===== config.mk =====
export PLATFORM = asap7
export DESIGN_NAME = mult_sequencer
export DESIGN_NICKNAME = d
export VERILOG_FILES = /design/src/rtl/mult_sequencer_pkg.sv /design/src/rtl/mult_sequencer.sv
export SDC_FILE = /design/constraint.sdc
export NUM_CORES = 1
export LEC_CHECK = 0
export BUFFER_PORTS_ARGS = -buffer_cell BUFx2_ASAP7_75t_R
export CAP_MARGIN = 20
export CORE_UTILIZATION = 45
export CORNER = TC
export CTS_BUF_LIST = BUFx8_ASAP7_75t_R
export DETAILED_ROUTE_END_ITERATION = 6
export PLACE_DENSITY = 0.76
export REMOVE_ABC_BUFFERS = 1
export SYNTH_ARGS = -nofsm -noshare
export SYNTH_HDL_FRONTEND = slang
export SYNTH_SLANG_ARGS = --single-unit

===== constraint.sdc =====
# times in ps, capacitances in fF
create_clock -name clk -period 610 [get_ports clk]
set_clock_uncertainty 15 [all_clocks]
set_input_delay 122 -clock clk [delete_from_list [all_inputs] [get_ports clk]]
set_output_delay 122 -clock clk [all_outputs]
set_load 2 [all_outputs]

===== src/rtl/mult_sequencer_pkg.sv =====
// mult_sequencer_pkg
//   Shared definitions for the multi-cycle multiply unit and the controller
//   that drives it: sequencer state encodings and the MIPS SPECIAL funct codes
//   the controller decodes into start / is_signed / wr_hi / wr_lo.
package mult_sequencer_pkg;

  typedef enum logic [1:0] {
    S_IDLE = 2'd0,
    S_RUN  = 2'd1,
    S_FIX  = 2'd2
  } state_t;

  localparam logic [5:0] FUNCT_MFHI  = 6'h10;
  localparam logic [5:0] FUNCT_MTHI  = 6'h11;
  localparam logic [5:0] FUNCT_MFLO  = 6'h12;
  localparam logic [5:0] FUNCT_MTLO  = 6'h13;
  localparam logic [5:0] FUNCT_MULT  = 6'h18;
  localparam logic [5:0] FUNCT_MULTU = 6'h19;

endpackage


===== src/rtl/mult_sequencer.sv =====
// mult_sequencer
//   Radix-2 shift-add multiplier for MULT/MULTU plus the HI/LO register pair
//   read by MFHI/MFLO and written by MTHI/MTLO. A multiply takes a fixed
//   WIDTH+1 cycles: WIDTH add/shift steps on operand magnitudes, then one
//   cycle to apply the sign and commit {hi,lo}.
// Ports
//   clk        rising-edge clock
//   reset      asynchronous reset, active low (0 = reset)
//   start      begin a multiply (accepted only when idle)
//   is_signed  1 = MULT (two's complement), 0 = MULTU
//   a, b       operands (rs, rt), sampled with start
//   cancel     synchronous abort of an in-flight multiply; hi/lo untouched
//   wr_hi      MTHI strobe (ignored while busy)
//   wr_lo      MTLO strobe (ignored while busy)
//   wdata      MTHI/MTLO data
//   hi, lo     HI/LO register contents
//   busy       high while a multiply is in flight
//   done       one-cycle pulse after hi/lo were written by a multiply
module mult_sequencer
  import mult_sequencer_pkg::*;
#(
  parameter int WIDTH = 32
) (
  input  logic             clk,
  input  logic             reset,
  input  logic             start,
  input  logic             is_signed,
  input  logic [WIDTH-1:0] a,
  input  logic [WIDTH-1:0] b,
  input  logic             cancel,
  input  logic             wr_hi,
  input  logic             wr_lo,
  input  logic [WIDTH-1:0] wdata,
  output logic [WIDTH-1:0] hi,
  output logic [WIDTH-1:0] lo,
  output logic             busy,
  output logic             done
);

  localparam int CW = (WIDTH > 1) ? $clog2(WIDTH) : 1;
  localparam logic [CW-1:0] LAST_STEP = CW'(WIDTH - 1);

  state_t state, next_state;

  logic [WIDTH-1:0]   mcand;
  logic [WIDTH-1:0]   mplier;
  logic [WIDTH-1:0]   acc_hi;
  logic [CW-1:0]      cnt;
  logic               neg;

  logic [WIDTH-1:0]   a_mag;
  logic [WIDTH-1:0]   b_mag;
  logic [WIDTH:0]     step_sum;
  logic [2*WIDTH-1:0] raw_prod;
  logic [2*WIDTH-1:0] product;
  logic               start_accept;
  logic               fix_commit;

  // Operand magnitudes. The most negative value negates to itself, which read
  // as unsigned is exactly its magnitude, so no extra bit is needed.
  always_comb begin
    a_mag = a;
    b_mag = b;
    if (is_signed && a[WIDTH-1]) a_mag = -a;
    if (is_signed && b[WIDTH-1]) b_mag = -b;
  end

  // One add/shift step: the carry out of the add becomes the new MSB of the
  // upper accumulator half after the right shift. The multiplier register
  // doubles as the lower product half as its bits are consumed.
  always_comb begin
    step_sum = {1'b0, acc_hi};
    if (mplier[0]) step_sum = {1'b0, acc_hi} + {1'b0, mcand};
    raw_prod = {acc_hi, mplier};
    product  = neg ? -raw_prod : raw_prod;
  end

  assign start_accept = (state == S_IDLE) && start && !cancel;
  assign fix_commit   = (state == S_FIX) && !cancel;
  assign busy         = (state != S_IDLE);

  always_ff @(posedge clk or negedge reset) begin
    if (!reset) state <= S_IDLE;
    else        state <= next_state;
  end

  always_comb begin
    next_state = state;
    case (state)
      S_IDLE: if (start_accept) next_state = S_RUN;
      S_RUN: begin
        if (cancel)                 next_state = S_IDLE;
        else if (cnt == LAST_STEP)  next_state = S_FIX;
      end
      S_FIX:   next_state = S_IDLE;
      default: next_state = S_IDLE;
    endcase
  end

  always_ff @(posedge clk or negedge reset) begin
    if (!reset) begin
      mcand  <= '0;
      mplier <= '0;
      acc_hi <= '0;
      cnt    <= '0;
      neg    <= 1'b0;
    end else if (start_accept) begin
      mcand  <= a_mag;
      mplier <= b_mag;
      acc_hi <= '0;
      cnt    <= '0;
      neg    <= is_signed & (a[WIDTH-1] ^ b[WIDTH-1]);
    end else if ((state == S_RUN) && !cancel) begin
      acc_hi <= step_sum[WIDTH:1];
      mplier <= {step_sum[0], mplier[WIDTH-1:1]};
      cnt    <= cnt + 1'b1;
    end
  end

  // HI/LO: a committing multiply has priority; software writes only land
  // while idle, and may share an edge with an accepted start.
  always_ff @(posedge clk or negedge reset) begin
    if (!reset) begin
      hi   <= '0;
      lo   <= '0;
      done <= 1'b0;
    end else begin
      done <= fix_commit;
      if (fix_commit) begin
        hi <= product[2*WIDTH-1:WIDTH];
        lo <= product[WIDTH-1:0];
      end else if (state == S_IDLE) begin
        if (wr_hi) hi <= wdata;
        if (wr_lo) lo <= wdata;
      end
    end
  end

endmodule


# == Word level (Yosys, flattened, before mapping) ==
# Index checks and enable logic that the tools add are counted.
# op_classes
n_addsub,5
eq_ne,5
mux,20
n_bitwise,2
n_reduce_logical,16
# op_table
operator,n
$mux W32,12
$mux W64,1
$neg A32 Y32,2
$neg A64 Y64,1
$add A32 B32 Y33,1
$mux W33,1
$mux W5,2
$reduce_bool A2 Y1,5
$logic_and A1 B1 Y1,6
$mux W2,3
$reduce_and A2 Y1,3
$add A5 B1 Y5 const B,1
$eq A5 B5 Y1 const B,1
$pmux W2 S2,1
$ne A3 B3 Y1 const B,1
$eq A2 B1 Y1 const B,1
$eq A2 B2 Y1 const B,1
$logic_not A2 Y1,1
$ne A2 B2 Y1 const B,1
$and A1 B1 Y1,1
$logic_not A1 Y1,1
$xor A1 B1 Y1,1
# word_totals
register_bits,169
in_bits,103
out_inout_bits,66
word_cells,57

# == Longest topological paths before layout ==
# depth
depth_word,5
mapped_depth,12
depth_no_buf,11

# == Worst setup path after synthesis ==
# OpenSTA, ideal clock, no wires.
# synth_path
path_kind,input to register
startpoint,input a[4]
endpoint,register mcand[31]
setup_ps,28.0
arrival_ps,489.5
required_ps,567.0
path_slack_ps,77.5
cell_stages,9
path_buffers,0
path_cell_list,OR5x1 > OR4x1 > OR3x1 > OR4x1 > OR4x1 > OR4x1 > OR2x2 > OA21x2 > OAI22x1
# synth_between
elab_chain_cells,2
# synth_rtl
element,line,text
"start, declared",mult_sequencer.sv:28,"input logic [WIDTH-1:0] a,"
$neg A32 Y32,mult_sequencer.sv:64,if (is_signed && a[WIDTH-1]) a_mag = -a;
$mux W32,mult_sequencer.sv:64,
"end signal, assigned",mult_sequencer.sv:108,mcand <= a_mag;
"end, declared",mult_sequencer.sv:45,logic [WIDTH-1:0] mcand;
# No other way between the ends.
# A chain may end at the register's enable or synchronous reset.

# == Worst setup path after layout ==
# layout_path
startpoint,register mplier[2]
endpoint,register hi[28]
# layout_between
elab_chain_cells,3
# layout_rtl
element,line,text
"start, declared",mult_sequencer.sv:46,logic [WIDTH-1:0] mplier;
"start signal, assigned",mult_sequencer.sv:109,mplier <= b_mag;
"start signal, assigned",mult_sequencer.sv:115,"mplier <= {step_sum[0], mplier[WIDTH-1:1]};"
$neg A64 Y64,mult_sequencer.sv:75,product = neg ? -raw_prod : raw_prod;
$mux W64,mult_sequencer.sv:75,
$mux W32,mult_sequencer.sv:129,if (fix_commit) begin
"end signal, assigned",mult_sequencer.sv:130,hi <= product[2*WIDTH-1:WIDTH];
"end signal, assigned",mult_sequencer.sv:133,if (wr_hi) hi <= wdata;
"end, declared",mult_sequencer.sv:34,"output logic [WIDTH-1:0] hi,"
# No other way between the ends.

==> results.md <==
- I/O pins: 169
- Crit Path Class: flop to flop
- Final net count: 1909
- Cells after synthesis: 1556
- # setup viols final: 0
- M2 WL: 1700 um
- Most common cell after layout, fill and taps aside: NAND2x1
- Routability Congestion: 0.585
- Critical Path AT: 545 ps
- Post-synth ARST share: 100%
- Vias in the first global route: 14036
- Clk pin slew, worst setup/hold paths: 19 ps
- P per Cell Area: 8730 nW/um^2
- Status: completed
- Most used DFF post-synth: DFFASRHQNx1
- CP required: 639 ps
- Syn avg cell area: 0.133 sq um
- DR pass1 iterations: 4
- Post-place setup slack: 32.3 ps
- CTS HTree Levels: 4
- Mapped Area: 206 sq um
- Max VDD drop: 2.81 mV
- Static Leak: 156 nW
- Root buffer cell: BUFx8
- Commonest cells after routing, fill and taps aside: 186 x NAND2x1, 169 x DFFASRHQNx1, 169 x TIEHIx1
- Sequential area share after synthesis: 31.0%
- Hold WC Path Type: primary input to asynchronous set/reset pin
- P&R area growth vs syn: 10.9%
- DP HPWL: 3660 um
- Total Routed Length: 4790 um
- Post-CTS Setup Inserts: 0
- Crit path max fanout: 7
- Setup TNS: 0 ps
- Multi-input gate area: 127 sq um
- N_diodes: 0
- Number of CTS-inserted buffers: 17
- Via-to-Cell Ratio: 7.84
- FF+latch count, synth: 169
- WL M3: 2410 um
- Final Hold Fails: 0
- TritonCTS clock tree: built
- Die Width: 23.4 um
- CP Launch Type: flop
- Most frequent CP cell: AND5x1
- Worst setup EP type: flop
- PnR worst setup slack: 93.8 ps
- Port-buffer cells: 168
- Die H: 23.4 um
- Resized Gates After CTS: 0
- Synth warn: 1
- Slew HR: 35.8%
- Num Clock Sinks: 169
- Worst skew pair latency: 68 ps
- Gr usage total: 10.3%
- Layout Utilization: 50.2%
- First-pass GRT wire length: 7360 um
- Max stage delay on crit path: 78 ps
- ANT nets after route: 0
- Initial core utilization: 45.2%
- Hold-fix buffer count after cts: 0
- DIE AREA: 548 sq um
- Maxcap violations: 0
- Slew Limit Fails: 0
- Fill cells: 2280
- Core Area: 456 sq um
- DRC Markers: 0
- DR WL M4: 529 um
- Register area: 64.1 sq um
- RSZ-0062 raised after global routing: false
- Final worst path period share: 84.6%
- Crit-path slowest cell: DFFASRHQNx1
- Overflow after GRT: 0
- CP Cell Sequence: AND5x1 -> AND5x1 -> AND5x1 -> AND3x1 -> AND5x1 -> AO21x1 -> OA21x2 -> XNOR2x2 -> AOI21x1
- Number of DRC markers in iteration 0: 430
- Final Total Pwr: 0.00200 W
- WL/cell: 2.42 um
- CTS Buffer Depth: 2
- Count of cell types in the netlist: 38
- Row count: 79
- Smallest hold slack: 45.8 ps
- Largest net degree at the start of global routing: 89
- Vias: 15488
- Crit path time final: 516 ps
- Max Freq: 1940 MHz
- Share of layout cells above drive strength 1: 39.8%
- Worst slew pin tran: 205 ps
-- routing by layer --
metal,share of wire (%),vias to the layer above,GRT usage (%)
M7,0,-,0.0304
M6,0,0,0
M5,3.2,0,2.82
M4,11,139,2.17
M3,50,1109,21.3
M2,36,8563,24.2
M1,-,5677,-
-- flip-flops by register name (all words and copies together) (netlist names) --
name and cells:
done 1, lo 32, neg 1, acc_hi 32
mcand 32, hi 32, cnt 5, state 2
mplier 32
-- logic make-up after synthesis --
kind of cell	share of synthesized area (%)
buffers and inverters	7.15
other	0.0212
adders and majority gates	1.50
xor gates and xnor gates	15.2
and+or+nand+nor	20.8
AOI/OAI and AO/OA	24.3
DFF	31.0
-- critical path: cells and delay by family, from the launching register on --
family          cells  cell delay [ps]
compound gates      3               71
xor+xnor            1               35
simple gates        5              289
flops               1               78
-- final cells by class --
| type | instances | area share, % |
|---|---|---|
| sequential | 169 | 28.0 |
| tap | 158 | 2.01 |
| multi-input combinational | 1134 | 55.7 |
| clock buffer | 21 | 1.61 |
| inverter | 124 | 2.38 |
| timing repair buffer | 190 | 6.42 |
| tie | 169 | 3.23 |
| clock inverter | 11 | 0.650 |
-- final timing paths --
check	start	cells past startpoint	to	slack (ps)
worst max-delay path	mplier[2]	9	hi[28]	94
worst min-delay path	reset	1	lo[3]	46
worst max register to register	mplier[2]	9	hi[28]	94
worst min register to register	mcand[1]	1	mcand[1]	56
max in group asynchronous	reset	2	acc_hi[25]	392
min in group clk	mcand[1]	1	mcand[1]	56
-- where the power goes --
group | switching (W) | leakage (nW) | internal, W
logic | 0.000518 | 120 | 0.000651
clock network | 0.000132 | 6.30 | 0.000126
registers | 0.000178 | 29.1 | 0.000391
total | 0.000829 | 156 | 0.00117
-- synth_stat cells (5+ instances only) --
library cell	count	share of area, %
AND2x2	52	2.2
AND3x1	53	2.2
AND4x1	31	1.5
AND5x1	14	0.79
AO21x1	107	4.5
AO22x1	6	0.38
AO32x1	15	0.85
AOI211x1	5	0.42
AOI21x1	64	3.6
BUFx2	128	4.5
DFFASRHQNx1	169	31
INVx1	124	2.6
MAJx2	22	1.4
NAND2x1	186	7.9
NOR2x1	21	0.89
OA211x2	104	5.9
OA21x2	78	3.9
OAI21x1	26	1.5
OAI22x1	20	1.4
OR2x2	38	1.6
OR3x1	44	1.9
OR4x1	17	0.84
OR5x1	6	0.34
XNOR2x2	122	9.5
XOR2x2	74	5.8
-- through the flow --
stage | std cells | instance area [sq um]
after floorplan | 1596 | 204
after global placement | 1944 | 224
after detailed placement | 1944 | 224
after CTS | 1976 | 229
after global routing | 1976 | 229
final | 1976 | 229
(Power assumes the default switching activity.)
